This run uses the IHP SG13G2 PDK with a modified .lib file. The gates' delay, capacitance and power values were changed, so the results differ from those of the original IHP SG13G2. The other PDK files (.lef, .gds, wire RC) are unchanged.

$ cat src/rtl/e1b_code_loader.sv
// ---------------------------------------------------------------------------
// e1b_code_loader
//
// Fills the E1B code memory from a host valid/ready word stream. Each load
// pulses the memory write-address reset, accepts exactly CODELEN words and
// forwards each one as a registered write one clock after its handshake.
// code_valid is only raised once a complete, error-free image is resident,
// so the GPS channels never run from a partial code.
//
// Optional feature: define E1B_LOADER_CSUM_EN to add a mod-2^16 checksum
// of the accepted words. A mismatch against csum_exp on completion sends
// the loader to ERR instead of reporting done.
//
// Ports:
//   clk, rst_n    system clock, asynchronous active-low reset
//   start, abort  single-cycle load request / cancel request
//   s_valid       host word valid
//   s_data        host code word
//   s_ready       loader accepts a word this cycle
//   mem_rst       one-cycle reset of the memory write-address counter
//   wr, tos       code memory write strobe and write data
//   busy          load in progress (CLEAR or LOAD)
//   done          sticky, last load completed OK
//   err_timeout   sticky, stream stalled for TIMEOUT_CYC cycles
//   err_busy      sticky, start seen while busy
//   code_valid    memory holds a complete image
//   word_cnt      words accepted in the current/last load
//   csum_exp      (CSUM_EN) expected checksum
//   csum          (CSUM_EN) running checksum of accepted words
//   err_csum      (CSUM_EN) sticky, checksum mismatch on completion
// ---------------------------------------------------------------------------
module e1b_code_loader #(
    parameter int CODELEN     = 4092,
    parameter int DATA_W      = 12,
    parameter int TIMEOUT_CYC = 65535
) (
    input  logic              clk,
    input  logic              rst_n,
    input  logic              start,
    input  logic              abort,
    input  logic              s_valid,
    input  logic [DATA_W-1:0] s_data,
`ifdef E1B_LOADER_CSUM_EN
    input  logic [15:0]       csum_exp,
    output logic [15:0]       csum,
    output logic              err_csum,
`endif
    output logic              s_ready,
    output logic              mem_rst,
    output logic              wr,
    output logic [DATA_W-1:0] tos,
    output logic              busy,
    output logic              done,
    output logic              err_timeout,
    output logic              err_busy,
    output logic              code_valid,
    output logic [11:0]       word_cnt
);

    localparam int             TW        = $clog2(TIMEOUT_CYC + 1);
    localparam logic [11:0]    CNT_FULL  = 12'(CODELEN);
    localparam logic [11:0]    CNT_LAST  = 12'(CODELEN - 1);
    localparam logic [TW-1:0]  TO_LAST   = TW'(TIMEOUT_CYC - 1);
    localparam logic [TW-1:0]  TO_ONE    = TW'(1);

    typedef enum logic [1:0] {
        ST_IDLE  = 2'd0,
        ST_CLEAR = 2'd1,
        ST_LOAD  = 2'd2,
        ST_ERR   = 2'd3
    } state_t;

    state_t          state_r;
    logic [TW-1:0]   idle_cnt_r;
    logic            accept_s;

`ifdef E1B_LOADER_CSUM_EN
    // Mod-2^16 accumulate of one zero-extended code word.
    function automatic logic [15:0] csum_add(input logic [15:0] acc,
                                             input logic [DATA_W-1:0] w);
        return acc + 16'(w);
    endfunction
`endif

    // A word is taken only in LOAD; an abort in the same cycle cancels it.
    assign accept_s = (state_r == ST_LOAD) && s_ready && s_valid && !abort;

    // Load sequencer: state, counters, status flags and registered outputs.
    always_ff @(posedge clk or negedge rst_n) begin
        if (!rst_n) begin
            state_r     <= ST_IDLE;
            idle_cnt_r  <= '0;
            s_ready     <= 1'b0;
            mem_rst     <= 1'b0;
            wr          <= 1'b0;
            tos         <= '0;
            busy        <= 1'b0;
            done        <= 1'b0;
            err_timeout <= 1'b0;
            err_busy    <= 1'b0;
            code_valid  <= 1'b0;
            word_cnt    <= 12'd0;
`ifdef E1B_LOADER_CSUM_EN
            csum        <= 16'd0;
            err_csum    <= 1'b0;
`endif
        end else begin
            // Strobes default low; tos holds its last value.
            wr      <= 1'b0;
            mem_rst <= 1'b0;
            case (state_r)
                ST_IDLE, ST_ERR: begin
                    // start beats a simultaneous abort here.
                    if (start) begin
                        state_r     <= ST_CLEAR;
                        mem_rst     <= 1'b1;
                        busy        <= 1'b1;
                        s_ready     <= 1'b0;
                        done        <= 1'b0;
                        err_timeout <= 1'b0;
                        err_busy    <= 1'b0;
                        code_valid  <= 1'b0;
                        word_cnt    <= 12'd0;
                        idle_cnt_r  <= '0;
`ifdef E1B_LOADER_CSUM_EN
                        csum        <= 16'd0;
                        err_csum    <= 1'b0;
`endif
                    end else begin
                        state_r <= state_r;
                    end
                end
                ST_CLEAR: begin
                    if (abort) begin
                        state_r <= ST_IDLE;
                        busy    <= 1'b0;
                        s_ready <= 1'b0;
                    end else begin
                        if (start) begin
                            err_busy <= 1'b1;
                        end else begin
                            err_busy <= err_busy;
                        end
                        state_r <= ST_LOAD;
                        s_ready <= 1'b1;
                    end
                end
                ST_LOAD: begin
                    if (abort) begin
                        state_r <= ST_IDLE;
                        busy    <= 1'b0;
                        s_ready <= 1'b0;
                    end else begin
                        if (start) begin
                            err_busy <= 1'b1;
                        end else begin
                            err_busy <= err_busy;
                        end
                        if (word_cnt == CNT_FULL) begin
                            // Final write went out last cycle; report now.
                            busy    <= 1'b0;
                            s_ready <= 1'b0;
`ifdef E1B_LOADER_CSUM_EN
                            if (csum != csum_exp) begin
                                state_r  <= ST_ERR;
                                err_csum <= 1'b1;
                            end else begin
                                state_r    <= ST_IDLE;
                                done       <= 1'b1;
                                code_valid <= 1'b1;
                            end
`else
                            state_r    <= ST_IDLE;
                            done       <= 1'b1;
                            code_valid <= 1'b1;
`endif
                        end else if (accept_s) begin
                            wr         <= 1'b1;
                            tos        <= s_data;
                            word_cnt   <= word_cnt + 12'd1;
                            idle_cnt_r <= '0;
                            // Drop ready right after the last word is taken.
                            s_ready    <= (word_cnt != CNT_LAST);
`ifdef E1B_LOADER_CSUM_EN
                            csum       <= csum_add(csum, s_data);
`endif
                        end else if (idle_cnt_r == TO_LAST) begin
                            state_r     <= ST_ERR;
                            err_timeout <= 1'b1;
                            busy        <= 1'b0;
                            s_ready     <= 1'b0;
                            idle_cnt_r  <= idle_cnt_r + TO_ONE;
                        end else begin
                            idle_cnt_r <= idle_cnt_r + TO_ONE;
                        end
                    end
                end
                default: begin
                    state_r <= ST_IDLE;
                    busy    <= 1'b0;
                    s_ready <= 1'b0;
                end
            endcase
        end
    end

endmodule

$ cat config.mk
export PLATFORM = ihp-sg13g2
export DESIGN_NAME = e1b_code_loader
export DESIGN_NICKNAME = d
export VERILOG_FILES = /design/src/rtl/e1b_code_loader.sv
export SDC_FILE = /design/constraint.sdc
export NUM_CORES = 1
export LEC_CHECK = 0
export BUFFER_PORTS_ARGS = -buffer_cell sg13g2_buf_2
export CAP_MARGIN = 20
export CORE_MARGIN = 20
export CORE_UTILIZATION = 36
export CTS_BUF_LIST = sg13g2_buf_8 sg13g2_buf_16
export DETAILED_ROUTE_END_ITERATION = 8
export LIB_FILES = /design/modified/sg13g2_stdcell_typ_1p20V_25C.lib
export SLEW_MARGIN = 10
export SYNTH_ARGS = -nofsm -noshare
export SYNTH_HDL_FRONTEND = slang
export SYNTH_SLANG_ARGS = --single-unit
$ cat constraint.sdc
create_clock -name clk -period 4.9 [get_ports clk]
set_input_delay 0.98 -clock clk [delete_from_list [all_inputs] [get_ports clk]]
set_output_delay 0.98 -clock clk [all_outputs]
set_load 0.02 [all_outputs]
$ cat ihp-sg13g2_excerpts/config.mk
# Some lines of ihp-sg13g2/config.mk
# The design's config.mk overrides what is set with ?=.
export DONT_USE_CELLS += \
sg13g2_lgcp_1 \
sg13g2_sighold \
sg13g2_slgcp_1 \
sg13g2_dfrbp_2
export CORE_MARGIN ?= 17.5
export PLACE_DENSITY ?= 0.65
export MIN_ROUTING_LAYER    ?= Metal2
export MAX_ROUTING_LAYER    ?= Metal5
$ cat ihp-sg13g2_excerpts/tech.lef
# Some lines of ihp-sg13g2/lef/sg13g2_tech.lef
LAYER Metal1
  TYPE ROUTING ;
  DIRECTION HORIZONTAL ;
  PITCH 0.42 ;
  WIDTH 0.16 ;
END Metal1
LAYER Metal2
  TYPE ROUTING ;
  DIRECTION VERTICAL ;
  PITCH 0.48 ;
  WIDTH 0.20 ;
END Metal2
LAYER Metal3
  TYPE ROUTING ;
  DIRECTION HORIZONTAL ;
  PITCH 0.42 ;
  WIDTH 0.20 ;
END Metal3
LAYER Metal4
  TYPE ROUTING ;
  DIRECTION VERTICAL ;
  PITCH 0.48 ;
  WIDTH 0.20 ;
END Metal4
LAYER Metal5
  TYPE ROUTING ;
  DIRECTION HORIZONTAL ;
  PITCH 0.42 ;
  WIDTH 0.20 ;
END Metal5
# Some lines of ihp-sg13g2/lef/sg13g2_stdcell.lef
SITE CoreSite
  CLASS CORE ;
  SIZE 0.48 BY 3.78 ;
END CoreSite
$ cat ihp-sg13g2_excerpts/setRC.tcl
# Some lines of ihp-sg13g2/setRC.tcl
# kohm/um and pF/um, for estimates until the routed wires are extracted.
set_layer_rc -layer Metal2 -resistance 2.53519E-03 -capacitance 1.69121E-04
set_layer_rc -layer Metal3 -resistance 1.54329E-03 -capacitance 1.82832E-04
set_layer_rc -layer Metal4 -resistance 6.31424E-04 -capacitance 1.66454E-04
set_layer_rc -layer Metal5 -resistance 6.84051E-04 -capacitance 8.57431E-05
set_wire_rc -signal -resistance 2.07259E-03 -capacitance 1.73072E-04
set_wire_rc -clock -resistance 2.48603E-03 -capacitance 1.44812E-04
$ cat ihp-sg13g2_excerpts/modified/cells.lib
/* modified .lib (not the original values) */
/* An excerpt, not the whole library; the values are the modified ones that the flow read. It holds,
   for a selection of cell families, the type with the most total area after synthesis of run 1.
   Some cells of the worst setup path after synthesis of run 1 are included. Some of that path's
   arcs have their delay table, with only the index points near the path's slews and loads. Where
   several tables fit an arc's edges, the slowest sets its delay; tables that set no delay on this
   path are left out. Further tables are examples, with their first few index points only. Other
   cells, attributes and tables are omitted. */
/* /design/modified/sg13g2_stdcell_typ_1p20V_25C.lib (modified) */
library (sg13g2_stdcell_typ_1p20V_25C) {
  delay_model : table_lookup;
  capacitive_load_unit (1,pf);
  leakage_power_unit : "1pW";
  time_unit : "1ns";
  voltage_unit : "1V";
  nom_voltage : 1.2;
  power_lut_template (POWER_7x7ds1) {
    variable_1 : input_transition_time;
    variable_2 : total_output_net_capacitance;
  }
  lu_table_template (TIMING_DELAY_7x7ds1) {
    variable_1 : input_net_transition;
    variable_2 : total_output_net_capacitance;
  }
  power_lut_template (passive_POWER_7x1ds1) {
    variable_1 : input_transition_time;
  }
  cell (sg13g2_a21o_1) {
    area : 12.7008;
    pin (X) {
      direction : "output";
      function : "((A1*A2)+B1)";
      timing () {
        related_pin : "B1";
        timing_sense : positive_unate;
        timing_type : combinational;
        when : "(A1 * !A2)";
        cell_fall (TIMING_DELAY_7x7ds1) {
          index_1 ("0.0186, 0.0966");
          index_2 ("0.001, 0.0234, 0.039");
          values ( \
            "0.169464, 0.290936, 0.358518", \
            "0.230394, 0.352566, 0.420746" \
          );
        }
      }
    }
    pin (A1) {
      direction : "input";
      capacitance : 0.00198383;
    }
    pin (A2) {
      direction : "input";
      capacitance : 0.00204936;
    }
    pin (B1) {
      direction : "input";
      capacitance : 0.00192109;
    }
  }
  cell (sg13g2_a21oi_1) {
    area : 9.072;
    cell_leakage_power : 107.608;
    pin (Y) {
      direction : "output";
      function : "!((A1*A2)+B1)";
    }
    pin (A1) {
      direction : "input";
      capacitance : 0.00220016;
    }
    pin (A2) {
      direction : "input";
      capacitance : 0.00222613;
    }
    pin (B1) {
      direction : "input";
      capacitance : 0.00210115;
    }
  }
  cell (sg13g2_and3_1) {
    area : 12.7008;
    cell_leakage_power : 243.459;
    pin (X) {
      direction : "output";
      function : "(A*B*C)";
      timing () {
        related_pin : "A";
        timing_sense : positive_unate;
        timing_type : combinational;
        cell_rise (TIMING_DELAY_7x7ds1) {
          index_1 ("0.0186, 0.0966");
          index_2 ("0.001, 0.0234, 0.039");
          values ( \
            "0.146538, 0.269778, 0.341438", \
            "0.198371, 0.322443, 0.394572" \
          );
        }
      }
    }
    pin (A) {
      direction : "input";
      capacitance : 0.00187643;
    }
    pin (B) {
      direction : "input";
      capacitance : 0.00186066;
    }
    pin (C) {
      direction : "input";
      capacitance : 0.00186664;
    }
  }
  cell (sg13g2_buf_2) {
    area : 9.072;
    pin (X) {
      direction : "output";
      function : "A";
      timing () {
        related_pin : "A";
        timing_sense : positive_unate;
        timing_type : combinational;
        cell_rise (TIMING_DELAY_7x7ds1) {
          index_1 ("0.0186, 0.0966");
          index_2 ("0.001, 0.0468");
          values ( \
            "0.0751315, 0.169111", \
            "0.125301, 0.220729" \
          );
        }
      }
    }
    pin (A) {
      direction : "input";
      capacitance : 0.00193825;
    }
  }
  cell (sg13g2_buf_8) {
    area : 23.5872;
    cell_leakage_power : 1108.3;
    pin (X) {
      direction : "output";
      function : "A";
    }
    pin (A) {
      direction : "input";
      capacitance : 0.00633868;
    }
  }
  cell (sg13g2_dfrbpq_1) {
    area : 48.9888;
    cell_leakage_power : 852.562;
    pin (Q) {
      direction : "output";
      function : "IQ";
      timing () {
        related_pin : "CLK";
        timing_sense : non_unate;
        timing_type : rising_edge;
        cell_rise (TIMING_DELAY_7x7ds1) {
          index_1 ("0.0186, 0.0966");
          index_2 ("0.001, 0.0234");
          values ( \
            "0.179759, 0.254789", \
            "0.222965, 0.298657" \
          );
        }
      }
    }
    pin (CLK) {
      direction : "input";
      capacitance : 0.00285277;
      internal_power () {
        rise_power (passive_POWER_7x1ds1) {
          index_1 ("0.0186, 0.0966, 0.174");
          values ( \
            "0.00662808, 0.0063963, 0.00641214" \
          );
        }
      }
    }
    pin (D) {
      direction : "input";
      capacitance : 0.00146221;
    }
    pin (RESET_B) {
      direction : "input";
      capacitance : 0.00523926;
    }
    ff (IQ,IQN) {
      clear : "RESET_B'";
      clocked_on : "CLK";
      next_state : "D";
    }
  }
  cell (sg13g2_inv_1) {
    area : 5.4432;
    cell_leakage_power : 116.556;
    pin (Y) {
      direction : "output";
      function : "!(A)";
    }
    pin (A) {
      direction : "input";
      capacitance : 0.00223661;
    }
  }
  cell (sg13g2_inv_4) {
    area : 10.8864;
    pin (Y) {
      direction : "output";
      function : "!(A)";
      timing () {
        related_pin : "A";
        timing_sense : negative_unate;
        timing_type : combinational;
        cell_rise (TIMING_DELAY_7x7ds1) {
          index_1 ("0.0186, 0.0966");
          index_2 ("0.001, 0.0936");
          values ( \
            "0.0173784, 0.087786", \
            "0.0323086, 0.131897" \
          );
        }
      }
    }
    pin (A) {
      direction : "input";
      capacitance : 0.00875246;
    }
  }
  cell (sg13g2_mux2_1) {
    area : 18.144;
    cell_leakage_power : 273.436;
    pin (X) {
      direction : "output";
      function : "(!S*A0)+(S*A1)";
      timing () {
        related_pin : "S";
        timing_sense : negative_unate;
        timing_type : combinational;
        when : "(A0 * !A1)";
        cell_fall (TIMING_DELAY_7x7ds1) {
          index_1 ("0.0966, 0.174");
          index_2 ("0.001, 0.0234");
          values ( \
            "0.247668, 0.342716", \
            "0.278303, 0.37318" \
          );
        }
      }
      internal_power () {
        related_pin : "S";
        rise_power (POWER_7x7ds1) {
          index_1 ("0.0186, 0.0966");
          index_2 ("0.001, 0.0234, 0.039");
          values ( \
            "0.00653527, 0.00680931, 0.00682911", \
            "0.00646951, 0.00672965, 0.00677169" \
          );
        }
      }
    }
    pin (A0) {
      direction : "input";
      capacitance : 0.00216883;
    }
    pin (A1) {
      direction : "input";
      capacitance : 0.00225;
    }
    pin (S) {
      direction : "input";
      capacitance : 0.00393924;
    }
  }
  cell (sg13g2_nand2_1) {
    area : 7.2576;
    cell_leakage_power : 138.93;
    pin (Y) {
      direction : "output";
      function : "!(A*B)";
    }
    pin (A) {
      direction : "input";
      capacitance : 0.00210673;
    }
    pin (B) {
      direction : "input";
      capacitance : 0.00217403;
    }
  }
  cell (sg13g2_nand3b_1) {
    area : 12.7008;
    pin (Y) {
      direction : "output";
      function : "!(!A_N*B*C)";
      timing () {
        related_pin : "A_N";
        timing_sense : positive_unate;
        timing_type : combinational;
        cell_fall (TIMING_DELAY_7x7ds1) {
          index_1 ("0.0186, 0.0966");
          index_2 ("0.001, 0.0234, 0.039");
          values ( \
            "0.111176, 0.312523, 0.448772", \
            "0.157255, 0.35863, 0.495269" \
          );
        }
      }
    }
    pin (A_N) {
      direction : "input";
      capacitance : 0.00162247;
    }
    pin (B) {
      direction : "input";
      capacitance : 0.00217036;
    }
    pin (C) {
      direction : "input";
      capacitance : 0.00218258;
    }
  }
  cell (sg13g2_nor2_1) {
    area : 7.2576;
    cell_leakage_power : 101.167;
    pin (Y) {
      direction : "output";
      function : "!(A+B)";
      timing () {
        related_pin : "A";
        timing_sense : negative_unate;
        timing_type : combinational;
        cell_rise (TIMING_DELAY_7x7ds1) {
          index_1 ("0.0186, 0.0966, 0.174");
          index_2 ("0.001, 0.0234");
          values ( \
            "0.0746673, 0.307792", \
            "0.116787, 0.363191", \
            "0.139673, 0.411529" \
          );
        }
      }
    }
    pin (A) {
      direction : "input";
      capacitance : 0.00276702;
    }
    pin (B) {
      direction : "input";
      capacitance : 0.00265634;
    }
  }
  cell (sg13g2_o21ai_1) {
    area : 9.072;
    cell_leakage_power : 167.165;
    pin (Y) {
      direction : "output";
      function : "!((A1+A2)*B1)";
      timing () {
        related_pin : "A1";
        timing_sense : negative_unate;
        timing_type : combinational;
        cell_rise (TIMING_DELAY_7x7ds1) {
          index_1 ("0.0186, 0.0966");
          index_2 ("0.001, 0.0234");
          values ( \
            "0.107615, 0.360039", \
            "0.153511, 0.412212" \
          );
        }
      }
      internal_power () {
        related_pin : "B1";
        rise_power (POWER_7x7ds1) {
          index_1 ("0.0186, 0.0966, 0.174");
          index_2 ("0.001, 0.0234, 0.039");
          values ( \
            "0.0014327, 0.00186716, 0.00186071", \
            "0.00130295, 0.00166749, 0.00170045", \
            "0.00142839, 0.00154511, 0.00166046" \
          );
        }
      }
    }
    pin (A1) {
      direction : "input";
      capacitance : 0.00276467;
    }
    pin (A2) {
      direction : "input";
      capacitance : 0.00273929;
    }
    pin (B1) {
      direction : "input";
      capacitance : 0.0026319;
    }
  }
  cell (sg13g2_or2_1) {
    area : 9.072;
    cell_leakage_power : 136.725;
    pin (X) {
      direction : "output";
      function : "(A+B)";
      timing () {
        related_pin : "B";
        timing_sense : positive_unate;
        timing_type : combinational;
        cell_fall (TIMING_DELAY_7x7ds1) {
          index_1 ("0.0186, 0.0966, 0.174");
          index_2 ("0.001, 0.0234, 0.039");
          values ( \
            "0.112681, 0.197541, 0.244513", \
            "0.15455, 0.240544, 0.287941", \
            "0.184245, 0.272223, 0.319926" \
          );
        }
      }
    }
    pin (A) {
      direction : "input";
      capacitance : 0.00180219;
    }
    pin (B) {
      direction : "input";
      capacitance : 0.0016769;
    }
  }
  cell (sg13g2_xor2_1) {
    area : 14.5152;
    cell_leakage_power : 258.744;
    pin (X) {
      direction : "output";
      function : "(A^B)";
      timing () {
        related_pin : "A";
        timing_sense : non_unate;
        timing_type : combinational;
        cell_rise (TIMING_DELAY_7x7ds1) {
          index_1 ("0.0186, 0.0966");
          index_2 ("0.001, 0.0234");
          values ( \
            "0.0781058, 0.253587", \
            "0.116162, 0.29761" \
          );
        }
      }
    }
    pin (A) {
      direction : "input";
      capacitance : 0.00488348;
    }
    pin (B) {
      direction : "input";
      capacitance : 0.00436527;
    }
  }
}
Results with the modified .lib:
Use of the excerpt's cells after synthesis of run 1.
Instances and area: dfrbpq_1 (count 49, area 2400.5 um2); mux2_1 (count 18, area 326.6 um2); o21ai_1 (count 28, area 254.0 um2); a21oi_1 (count 22, area 199.6 um2); nand2_1 (count 22, area 159.7 um2); inv_1 (count 27, area 147.0 um2); buf_8 (count 4, area 94.3 um2); a21o_1 (count 6, area 76.2 um2); nor2_1 (count 9, area 65.3 um2); and3_1 (count 3, area 38.1 um2); nand3b_1 (count 3, area 38.1 um2); buf_2 (count 4, area 36.3 um2); xor2_1 (count 2, area 29.0 um2); or2_1 (count 3, area 27.2 um2); inv_4 (count 1, area 10.9 um2); types not in the excerpt (17) (count 75, area 772.5 um2); all cells (count 276, area 4675.3 um2).

Slew, load and delay along the worst setup path after synthesis of run 1. OpenSTA, ideal clock, no wires.

Kind: in2reg. Input arrival: 0.9800 ns.

Arcs: nand3b_1 (arc A_N -> Y, edges fall -> fall, input slew 0.0000 ns, fanout 3, load capacitance 0.0063 pF, cell delay 0.1480 ns); or2_1 (arc B -> X, edges fall -> fall, input slew 0.1270 ns, fanout 1, load capacitance 0.0019 pF, cell delay 0.1696 ns); a21o_1 (arc B1 -> X, edges fall -> fall, input slew 0.0360 ns, fanout 1, load capacitance 0.0019 pF, cell delay 0.1879 ns); buf_2 (arc A -> X, edges fall -> fall, input slew 0.0472 ns, fanout 9, load capacitance 0.0258 pF, cell delay 0.1447 ns); inv_4 (arc A -> Y, edges fall -> rise, input slew 0.0700 ns, fanout 8, load capacitance 0.0248 pF, cell delay 0.0502 ns); buf_2 (arc A -> X, edges rise -> rise, input slew 0.0428 ns, fanout 10, load capacitance 0.0312 pF, cell delay 0.1530 ns); mux2_1 (arc S -> X, edges rise -> fall, input slew 0.0995 ns, fanout 1, load capacitance 0.0015 pF, cell delay 0.2508 ns).

Arrival time: 2.0842 ns. Data required time: 4.7536 ns. Path slack: 2.6694 ns.

Results with the modified .lib:
==> results of run 1 <==
## sequential cells by signal, indices dropped and copies added (netlist names)
| signal | cells |
|---|---|
| idle_cnt_r | 16 |
| tos | 12 |
| word_cnt | 12 |
| state_r | 2 |
| busy | 1 |
| code_valid | 1 |
| err_busy | 1 |
| err_timeout | 1 |
| mem_rst | 1 |
| s_ready | 1 |
| wr | 1 |
## per-layer routing
layer | wire (um) | vias to the layer above | global-route usage [%]
Metal5 | 0 | - | 0
Metal4 | 125 | 0 | 0.0387
Metal3 | 4000 | 37 | 8.54
Metal2 | 4770 | 963 | 12.9
Metal1 | - | 1143 | -
## metrics by stage
step	total power [mW]	area, um^2	instances
floorplan	0.580	4680	276
detailed placement	0.660	5080	331
CTS	0.855	5330	347
global route	0.900	5330	347
global placement	0.657	5080	331
finish	0.843	5330	347
## placed cells by master (no fill, tap or decap), types with 12 or more instances in the layout
master / synthesis / layout
dfrbpq_1: 49 / 49
buf_2: 4 / 48
inv_1: 27 / 34
o21ai_1: 28 / 28
nand2_1: 22 / 22
a21oi_1: 22 / 22
buf_1: 6 / 22
mux2_1: 18 / 18
nand3_1: 14 / 14
nand4_1: 14 / 14
a22oi_1: 12 / 12
## kinds of logic (layout without fill, tap and decap cells)
group / count (synthesis) / after routing / synth area share, %
AO/OA/AOI/OAI: 70 / 70 / 14.7
XOR/XNOR: 2 / 2 / 0.621
buffers and inverters: 43 / 114 / 7.41
flip-flops: 49 / 49 / 51.3
multiplexers: 18 / 18 / 6.99
AND/OR/NAND/NOR: 94 / 94 / 18.9
## power groups by stage
stage / Clock [mW] / Sequential (mW) / Combinational, mW
3_5_place_dp: 0 / 0.431 / 0.229
3_3_place_gp: 0 / 0.430 / 0.227
2_1_floorplan: 0 / 0.460 / 0.120
6_report: 0.190 / 0.426 / 0.227
4_1_cts: 0.196 / 0.427 / 0.232
5_1_grt: 0.211 / 0.435 / 0.254
## worst register-to-register path, stage delays in order (launching register included)
cell	delay (ns)
dfrbpq_1	0.26
nand3_1	0.30
nor3_2	0.39
a21o_1	0.39
buf_1	0.24
buf_1	0.26
a22oi_1	0.21
o21ai_1	0.20
## layout make-up
cell class / count / area (um^2)
Timing Repair Buffer: 70 / 595
Fill cell: 764 / 7140
Clock buffer: 9 / 212
Clock inverter: 7 / 38.1
Multi-Input combinational cell: 184 / 1930
Sequential cell: 49 / 2400
Inverter: 28 / 158
## final timing paths
path                            endpoint
hold reg to reg               code_valid
hold / removal                code_valid
setup reg to reg           idle_cnt_r[7]
min in group asynchronous         tos[2]
max in group asynchronous  idle_cnt_r[6]
setup / recovery             word_cnt[8]
==> metrics.md, run 1 <==
| Metric | Value |
|---|---|
| Final setup vio count | 0 |
| CP Depth | 9 |
| Max Root-Sink Buffers | 2 |
| TNS Setup | 0 ns |
| Commonest cells post-synth | 49 x dfrbpq_1, 28 x o21ai_1, 27 x inv_1, 22 x a21oi_1, 22 x nand2_1 |
| Syn Std Cell Area | 4680 um^2 |
| Initial antenna violation count | 0 |
| Routed Antenna Nets | 0 |
| Synth area leaders | dfrbpq_1 51%, mux2_1 7.0%, o21ai_1 5.4% |
| Slowest cell on crit path | buf_1 |
| First-pass GRT wire length | 14,300 um |
| CTS buffer count | 9 |
| Dominant cell type by area after synthesis | dfrbpq_1 |
| Synthesized flop and latch total | 49 |
| Post-CTS setup buffers | 0 |
| Slowest stage delay, CP | 0.29 ns |
| Clock Pin Slew Worst Setup and Hold Paths | 0.05 ns |
| Initial Utilization | 37.5% |
| Chip Width | 154 um |
| Drt first pass iters | 4 |
| Core Util, Final | 42.8% |
| Port-buffer cells | 48 |
| CP Class | primary input to flop |
| Final Net Count | 359 |
| Root Driver | buf_8 |
| Synth Warn # | 1 |
| Static leakage | 625 nW |
| Max FO, Critical Path | 8 |
| CP delay by family, top | buffers and inverters |
| Sw power | 0.272 mW |
| Core Box Area | 12,500 um^2 |
| RSZ-0062 raised after global routing | no |
| Largest net degree at the start of global routing | 9 |
| H-Tree Depth | 3 |
| Crit path from | abort |
| Worst slew margin | 78.5% |
| FMAX | 376 MHz |
| Routed wire per std cell | 25.6 um |
| Total Wirelength | 8890 um |
| Crit share post-route | 54.3% |
| Pre-CTS setup slack | 2.00 ns |
| WP buf/inv | 4 |
| Fraction of layout cells with a size suffix above 1 | 18.4% |
| Crit path cell chain | buf_2, nand3b_1, or2_1, a21o_1, inv_4, buf_1, buf_1, nand4_1, mux2_1 |
| Reg-to-reg startpoint | word_cnt[7] |
| Setup WS post-layout | 2.24 ns |
| Outcome | complete, no violations |
| Dpl hpwl | 6950 um |
| Post_cts resized | 0 |
| Hold_sp | code_valid |
| Min-delay worst type | flop to flop |
| Total gr overflow | 0 |
| Minimum clock period | 2.66 ns |
| IO Count | 49 |
| Die Span Y | 154 um |
| Total track usage | 5.25% |
| PwrDens | 158 nW/um^2 |
| CTS Sinks | 49 |
| Main synth FF type | dfrbpq_1 |
| Top-count cell post-synth | dfrbpq_1 |
| WP data arrival | 2.74 ns |
| Worst setup EP type | flop |
| Synth Instances | 276 |
| Gate power share | 26.9% |
| Mapped Avg Cell Area | 16.9 um^2 |
| Flop-to-flop setup slack | 2.47 ns |
| Max-fanout violation count | 0 |
| Vias per cell | 6.18 |
| TritonCTS clock tree | done |
| Hold-critical path depth | 2 |
| Final Hold Violating Endpoints | 0 |
| Slew @ Worst Pin | 0.539 ns |
| Switch share | 32.2% |
| WHS | 0.386 ns |
| CP most frequent cell | buf_1 |
| Fin. max-slew vios | 0 |
| Synth-to-Final Area Change | 14.0% |
| Share of the synthesized area in the top cell type | 51.3% |
| Worst Skew | 0.00756 ns |
| Number of global-route vias before repair | 2,231 |
| DR DRC count | 0 |
| Net Count, Synth | 293 |
| # diodes | 0 |
| Synth unique cells | 32 |
| Num tapcells | 0 |
| Clock power share | 22.6% |
| Vias | 2,143 |
| Clock Latency Late Sink | 0.23 ns |
| Sequential area share after synthesis | 51.3% |
| R2R depth | 7 |
| Maximum VDD drop | 1.45 mV |
| Sequential Power Share | 50.5% |
| Die Area | 23,700 um^2 |
| CP startpoint kind | primary input |
| GP Congestion | 0.481 |
| CTS Hold Bufs | 0 |
| Internal cell power | 0.571 mW |
| # rows | 29 |
| Max capacitance violation total | 0 |
| Worst Path Required | 4.98 ns |
| Initial DRC Count | 100 |
Note: power is estimated with default switching activity, not from simulation.
==> inputs of run 2 (changes only) <==
--- a/config.mk
+++ b/config.mk
@@ -5,6 +5,7 @@
 export SDC_FILE = /design/constraint.sdc
 export NUM_CORES = 1
 export LEC_CHECK = 0
+export ABC_AREA = 1
 export BUFFER_PORTS_ARGS = -buffer_cell sg13g2_buf_2
 export CAP_MARGIN = 20
 export CORE_MARGIN = 20
==> constraint.sdc (replaced) <==
create_clock -name clk -period 2.7 [get_ports clk]
set_input_delay 0.54 -clock clk [delete_from_list [all_inputs] [get_ports clk]]
set_output_delay 0.54 -clock clk [all_outputs]
set_load 0.02 [all_outputs]
Results with the modified .lib:
==> run 2 against run 1 <==
Net effect: combinational power grew 45%; sequential power grew 71%; sequential share of layout area grew 0.37 points; core utilization grew 0.19 points; global-route usage shrank 0.51 points; register-to-register slack lost 1.7 ns; via count shrank 6.3%; largest power group unchanged; flip-flop and latch count is the same; critical path depth shrank 2; critical endpoint is now tos[4].
==> metrics.md, run 2 <==
| Metric | Value |
|---|---|
| Outcome | complete, no violations |
| Routed length on Metal4 | 83 um (-34%) |
| Hold_sp | busy |
| Mapped Avg Cell Area | 15.1 um^2 (-11%) |
| Clock Latency Late Sink | 0.22 ns (about the same) |
| Die Area | 23,300 um^2 (-1.7%) |
| Fin. max-slew vios | 0 (unchanged) |
| CTS Hold Bufs | 0 (unchanged) |
| Setup WS post-layout | 0.729 ns (-1.51 ns) |
| # diodes | 0 (unchanged) |
| Routed wire per std cell | 20.9 um (-19%) |
| Slew @ Worst Pin | 0.300 ns (-0.238 ns) |
| Placed cell areas | 5040 um^2 (-0.86%) |
| Most common cell after layout, fill and taps aside | inv_1 |
| # rows | 29 (unchanged) |
| CP startpoint kind | flop |
| Clock Pin Slew Worst Setup and Hold Paths | 0.04 ns (about the same) |
| Final setup vio count | 0 (unchanged) |
| Chip Width | 153 um (-0.84%) |
| TNS Setup | 0 ns (unchanged) |
| CP delay by family, top | simple AND/OR/NAND/NOR gates |
| Worst Path Required | 2.78 ns (-2.20 ns) |
| CP Class | flop to flop |
| Root Driver | buf_8 |
| Metal2 WL | 4610 um (-3.2%) |
| Area occupied by multi-input gates | 1710 um^2 (-11%) |
| Synth unique cells | 22 (-31%) |
| Port-buffer cells | 48 (unchanged) |
| FILL cells | 785 (+2.7%) |
| Total Wirelength | 7870 um (-12%) |
| Worst Skew | 0.00328 ns (-0.00428 ns) |
| Fraction of layout cells with a size suffix above 1 | 22.3% (+3.8 points) |
| DR DRC count | 0 (unchanged) |
| Worst slew margin | 88.0% (+9.5 points) |
| FMAX | 507 MHz |
| Initial antenna violation count | 0 (unchanged) |
| Final Hold Violating Endpoints | 0 (unchanged) |
| Crit path from | word_cnt[5] |
| Routed Antenna Nets | 0 (unchanged) |
| Post_cts resized | 0 (unchanged) |
| Static leakage | 617 nW (-1.2%) |
| Synth Instances | 303 (+9.8%) |
| PwrDens | 265 nW/um^2 (+68%) |
| Dominant cell type by area after synthesis | dfrbpq_1 |
| Largest net degree at the start of global routing | 9 (unchanged) |
| Largest regs | idle_cnt_r (16), tos (12), word_cnt (12) |
| Sequential area share after synthesis | 52.5% (+1.2 points) |
| Slowest stage delay, CP | 0.31 ns (+0.02 ns) |
| Vias per cell | 5.33 (-14%) |
| Synth Warn # | 1 (unchanged) |
| Core Util, Final | 43.0% (+0.19 points) |
| Max FFs per register | 16 (unchanged) |
| Initial Utilization | 37.1% (-0.37 points) |
| Synth-to-Final Area Change | 15.7% |
| Total gr overflow | 0 (unchanged) |
| CP most frequent cell | buf_1 |
| Drt first pass iters | 4 (unchanged) |
| Final Cell Area | 5290 um^2 (-0.82%) |
| IO Count | 49 (unchanged) |
| H-Tree Depth | 3 (unchanged) |
| CTS Sinks | 49 (unchanged) |
| Max capacitance violation total | 0 (unchanged) |
| Main synth FF type | dfrbpq_1 |
| Maximum VDD drop | 3.77 mV (+160%) |
| Post-CTS setup buffers | 0 (unchanged) |
| Dpl hpwl | 6340 um (-8.8%) |
| Minimum clock period | 1.97 ns |
| Reg-to-reg startpoint | word_cnt[5] |
| Max-fanout violation count | 0 (unchanged) |
| Synth area leaders | dfrbpq_1 53%, nand2_1 10%, inv_1 7.0% |
| Most flop-heavy register | idle_cnt_r |
| Overall Power | 1.40 mW (+66%) |
| Syn Std Cell Area | 4570 um^2 (-2.3%) |
| Num tapcells | 0 (unchanged) |
| Pre-CTS setup slack | 0.621 ns (-1.38 ns) |
| Vias | 2,009 (-6.3%) |
| Worst setup EP type | flop |
| Die Span Y | 153 um (-0.84%) |
| Slowest cell on crit path | mux2_1 |
| WP buf/inv | 2 (-2) |
| Crit path cell chain | nand3_1, nor2_2, nand4_1, nand2_2, buf_1, buf_1, mux2_1 |
| TritonCTS clock tree | done |
| Core Box Area | 12,300 um^2 (-1.3%) |
| Net Count, Synth | 320 (+9.2%) |
| Total track usage | 4.74% (-0.51 points) |
| Most frequent cells in the layout | 66 x inv_1, 63 x nand2_1, 49 x dfrbpq_1, 48 x buf_2, 32 x nand3_1 |
| RSZ-0062 raised after global routing | no |
| Max FO, Critical Path | 8 (unchanged) |
| Final Net Count | 389 (+8.4%) |
| Commonest cells post-synth | 63 x nand2_1, 59 x inv_1, 49 x dfrbpq_1, 32 x nand3_1, 28 x o21ai_1 |
| Register area | 2400 um^2 (unchanged) |
| Initial DRC Count | 90 (-10%) |
| CTS buffer count | 9 (unchanged) |
| Crit share post-route | 73.0% |
| Metal3 WL | 3170 um (-21%) |
| Top-count cell post-synth | nand2_1 |
| Max Root-Sink Buffers | 2 (unchanged) |
| Synthesized flop and latch total | 49 (unchanged) |
| Min-delay worst type | flop to flop |
| WP data arrival | 2.06 ns (-0.68 ns) |
| Number of global-route vias before repair | 2,154 (-3.5%) |
| GP Congestion | 0.512 (+6.5%) |
| Share of the synthesized area in the top cell type | 52.5% (+1.2 points) |
| First-pass GRT wire length | 12,800 um (-10%) |
run 2: cell count changes in the layout (fill, tap and decap cells not counted), sizes merged, moves of 4 or more:
| cell | previous run | this run |
|---|---|---|
| nor4 | 4 | 0 |
| inv | 35 | 75 |
| nand4 | 14 | 4 |
| a21oi | 22 | 5 |
| buf | 79 | 71 |
| nor3 | 8 | 0 |
| a21o | 6 | 1 |
| a22oi | 12 | 0 |
| nand3 | 14 | 32 |
| mux2 | 18 | 12 |
| nand2 | 23 | 79 |
run 2: stage by stage:
stage | hold slack (ns) | cells
after floorplan | 0.344 | 303
after global placement | 0.347 | 361
after detailed placement | 0.350 | 361
after CTS | 0.366 | 377
after global routing | 0.383 | 377
final | 0.374 | 377
run 2: cell families after synthesis:
group / share of synthesized area, %
AND/OR/NAND/NOR: 24.5
buffers and inverters: 10.1
flip-flops: 52.5
AO/OA/AOI/OAI: 6.83
multiplexers: 4.76
XOR/XNOR: 1.27
run 2: final cells by class:
cell class | count | share of cell area, %
clock buffer | 9 | 4.01
clock inverter | 7 | 0.720
timing repair buffer | 62 | 10.2
inverter | 68 | 7.44
multi-input combinational | 182 | 32.3
sequential | 49 | 45.4
run 2: final timing paths:
kind	end	slack, ns	depth (start not counted)
max in group asynchronous	mem_rst	1.33	3
max	tos[4]	0.73	7
min in group asynchronous	idle_cnt_r[10]	0.62	1
min	busy	0.37	2
max reg2reg	tos[4]	0.73	7
min reg2reg	busy	0.37	2
run 2: power by group:
group          switching, mW  internal (mW)
combinational          0.221          0.108
sequential            0.0390          0.691
clock                  0.171          0.172
total                  0.431          0.971
run 2: tightest hold or removal path: stages (launching register included):
cell      delay, ns
dfrbpq_1       0.20
nand2_1        0.06
nand2_1        0.06
run 2: metal layers:
layer | up-vias | share of wire, % | track usage, %
Metal1 | 1126 | - | -
Metal2 | 861 | 59 | 12.2
Metal3 | 22 | 40 | 7.31
Metal4 | 0 | 1.1 | 0
Metal5 | - | 0 | 0
==> inputs of run 3 (changes only) <==
==> constraint.sdc (replaced) <==
create_clock -name clk -period 1.8 [get_ports clk]
set_input_delay 0.36 -clock clk [delete_from_list [all_inputs] [get_ports clk]]
set_output_delay 0.36 -clock clk [all_outputs]
set_load 0.02 [all_outputs]
Results with the modified .lib:
==> run 3 against run 2 <==
Net effect: maximum frequency up 20%; critical path depth is 2 higher; hold slack hardly changed; total power grew 50%; setup slack got worse by 0.57 ns; sequential power grew 51%; sequential share of layout area fell by 0.67 points; clock skew about the same; first-iteration DRC count shrank 16%; die area did not move; global-route usage is 0.16 points higher; largest cell class unchanged.
==> metrics.md, run 3 (synthesized netlist as in run 2, its figures left out) <==
| Metric | Value |
|---|---|
| Final setup vio count | 0 (unchanged) |
| CTS Sinks | 49 (unchanged) |
| PwrDens | 393 nW/um^2 (+48%) |
| CP Class | flop to flop |
| Clock Pin Slew Worst Setup and Hold Paths | 0.04 ns (about the same) |
| Final Cell Area | 5370 um^2 (+1.5%) |
| Vias per cell | 5.25 (-1.5%) |
| Final Net Count | 398 (+2.3%) |
| Final Hold Violating Endpoints | 0 (unchanged) |
| Outcome | complete, no violations |
| Metal4 GRT Util | 0% (unchanged) |
| Reg-to-reg startpoint | word_cnt[5] |
| Pre-CTS setup slack | 0.122 ns (-0.499 ns) |
| Fin. max-slew vios | 0 (unchanged) |
| Max capacitance violation total | 0 (unchanged) |
| Core Util, Final | 43.6% (+0.65 points) |
| RSZ-0062 raised after global routing | no |
| Worst Path Required | 1.85 ns (-0.93 ns) |
| Max FO, Critical Path | 7 (-1) |
| CP startpoint kind | flop |
| Max-fanout violation count | 0 (unchanged) |
| Vias | 2,026 (+0.85%) |
| Minimum clock period | 1.64 ns (-0.332 ns) |
| Fraction of layout cells with a size suffix above 1 | 23.1% (+0.78 points) |
| Flop-to-flop setup slack | 0.16 ns (-0.57 ns) |
| FILL cells | 796 (+1.4%) |
| Initial DRC Count | 76 (-16%) |
| Synth-to-Final Area Change | 17.5% |
| Chip Width | 153 um (unchanged) |
| Routed Antenna Nets | 0 (unchanged) |
| CP delay by family, top | simple AND/OR/NAND/NOR gates |
| Die Area | 23,300 um^2 (unchanged) |
| Slowest stage delay, CP | 0.26 ns (-0.05 ns) |
| WHS | 0.374 ns (-0.0000560 ns) |
| Largest net degree at the start of global routing | 9 (unchanged) |
| Setup WS post-layout | 0.161 ns (-0.568 ns) |
| CTS buffer count | 9 (unchanged) |
| Max FFs per register | 16 (unchanged) |
| Metal2 usage | 13.0% (+0.80 points) |
| Most flop-heavy register | idle_cnt_r |
| Dpl hpwl | 6590 um (+4.0%) |
| Hold_sp | busy |
| DR DRC count | 0 (unchanged) |
| Most common cell after layout, fill and taps aside | inv_1 |
| Drt first pass iters | 4 (unchanged) |
| Initial Utilization | 37.1% (unchanged) |
| Static leakage | 608 nW (-1.5%) |
| H-Tree Depth | 3 (unchanged) |
| Max Root-Sink Buffers | 2 (unchanged) |
| Maximum VDD drop | 8.38 mV (+120%) |
| Placed cell areas | 5090 um^2 (+1.1%) |
| Number of global-route vias before repair | 2,070 (-3.9%) |
| Worst slew margin | 87.7% (-0.28 points) |
| Core Box Area | 12,300 um^2 (unchanged) |
| Total track usage | 4.89% (+0.16 points) |
| Port-buffer cells | 48 (unchanged) |
| Crit path from | word_cnt[5] |
| Total Wirelength | 8020 um (+1.9%) |
| Die Span Y | 153 um (unchanged) |
| Crit share post-route | 91.0% (+18 points) |
| Slew @ Worst Pin | 0.307 ns (+0.00710 ns) |
| Metal3 global-route usage | 7.25% (-0.059 points) |
| Worst setup EP type | flop |
| # rows | 29 (unchanged) |
| Total gr overflow | 0 (unchanged) |
| Largest regs | idle_cnt_r (16), tos (12), word_cnt (12) |
| FMAX | 610 MHz (+20%) |
| WP buf/inv | 2 (unchanged) |
| GP Congestion | 0.506 (-1.1%) |
| # diodes | 0 (unchanged) |
| Register area | 2400 um^2 (unchanged) |
| Clock Latency Late Sink | 0.23 ns (about the same) |
| Area occupied by multi-input gates | 1710 um^2 (unchanged) |
| Num tapcells | 0 (unchanged) |
| Crit path cell chain | nand3_1, nor2_2, nand2_2, nand2_1, nand2_2, nand2_2, inv_4, buf_1, o21ai_1 |
| IO Count | 49 (unchanged) |
| TritonCTS clock tree | done |
| First-pass GRT wire length | 12,900 um (+0.68%) |
| TNS Setup | 0 ns (unchanged) |
| Slowest cell on crit path | dfrbpq_1 |
| Top Usage Layer GRT | Metal2 |
| Routed wire per std cell | 20.8 um (-0.44%) |
| CP most frequent cell | nand2_2 |
| Root Driver | buf_8 |
| Initial antenna violation count | 0 (unchanged) |
| Worst Skew | 0.00328 ns (-0.000000830 ns) |
| WP data arrival | 1.69 ns (-0.37 ns) |
| Min-delay worst type | flop to flop |
| Most frequent cells in the layout | 66 x inv_1, 63 x nand2_1, 52 x buf_2, 49 x dfrbpq_1, 32 x nand3_1 |
run 3: cell types whose count changed in the layout (fill, tap and decap cells not counted):
cell	previous run	this run
buf_4	0	1
buf_1	14	18
buf_2	48	52
run 3: power breakdown:
| part | internal [mW] | total, mW | switching, mW |
|---|---|---|---|
| Clock | 0.258 | 0.511 | 0.253 |
| Sequential | 1.04 | 1.10 | 0.0585 |
| Combinational | 0.171 | 0.503 | 0.332 |
| Total | 1.47 | 2.11 | 0.643 |
run 3: routing by layer:
layer   part of all wire [%]  wire, um
Metal5                     0         0
Metal2                    59      4740
Metal3                    39      3170
Metal4                   1.5       117
run 3: what timing repair did:
action,in CTS,in global routing
setup buffers,0,2
setup endpoints to repair,0,21
resized for setup,0,3
hold buffers,0,0
run 3: area by class of cell:
cell class                      instances  share of cell area [%]
Clock buffer                            9                    3.95
Clock inverter                          7                   0.710
Sequential cell                        49                    44.7
Inverter                               68                    7.33
Multi-Input combinational cell        182                    31.8
Timing Repair Buffer                   71                    11.5
run 3: worst paths after layout:
kind                            depth (start not counted)     endpoint
worst max-delay path                                    9  word_cnt[3]
worst min-delay path                                    2         busy
worst max register to register                          9  word_cnt[3]
worst min register to register                          2         busy
max in group asynchronous                               3       tos[5]
min in group asynchronous                               1  word_cnt[4]
run 3: worst min-delay path, stage by stage, from the launching register on:
cell      delay (ns)
dfrbpq_1        0.20
nand2_1         0.05
nand2_1         0.07
run 3: stage by stage:
step           total power, mW  std cells
5_1_grt                   2.25        386
6_report                  2.11        386
3_5_place_dp              1.62        368
3_3_place_gp              1.61        368
4_1_cts                   2.14        384
2_1_floorplan             1.42        303
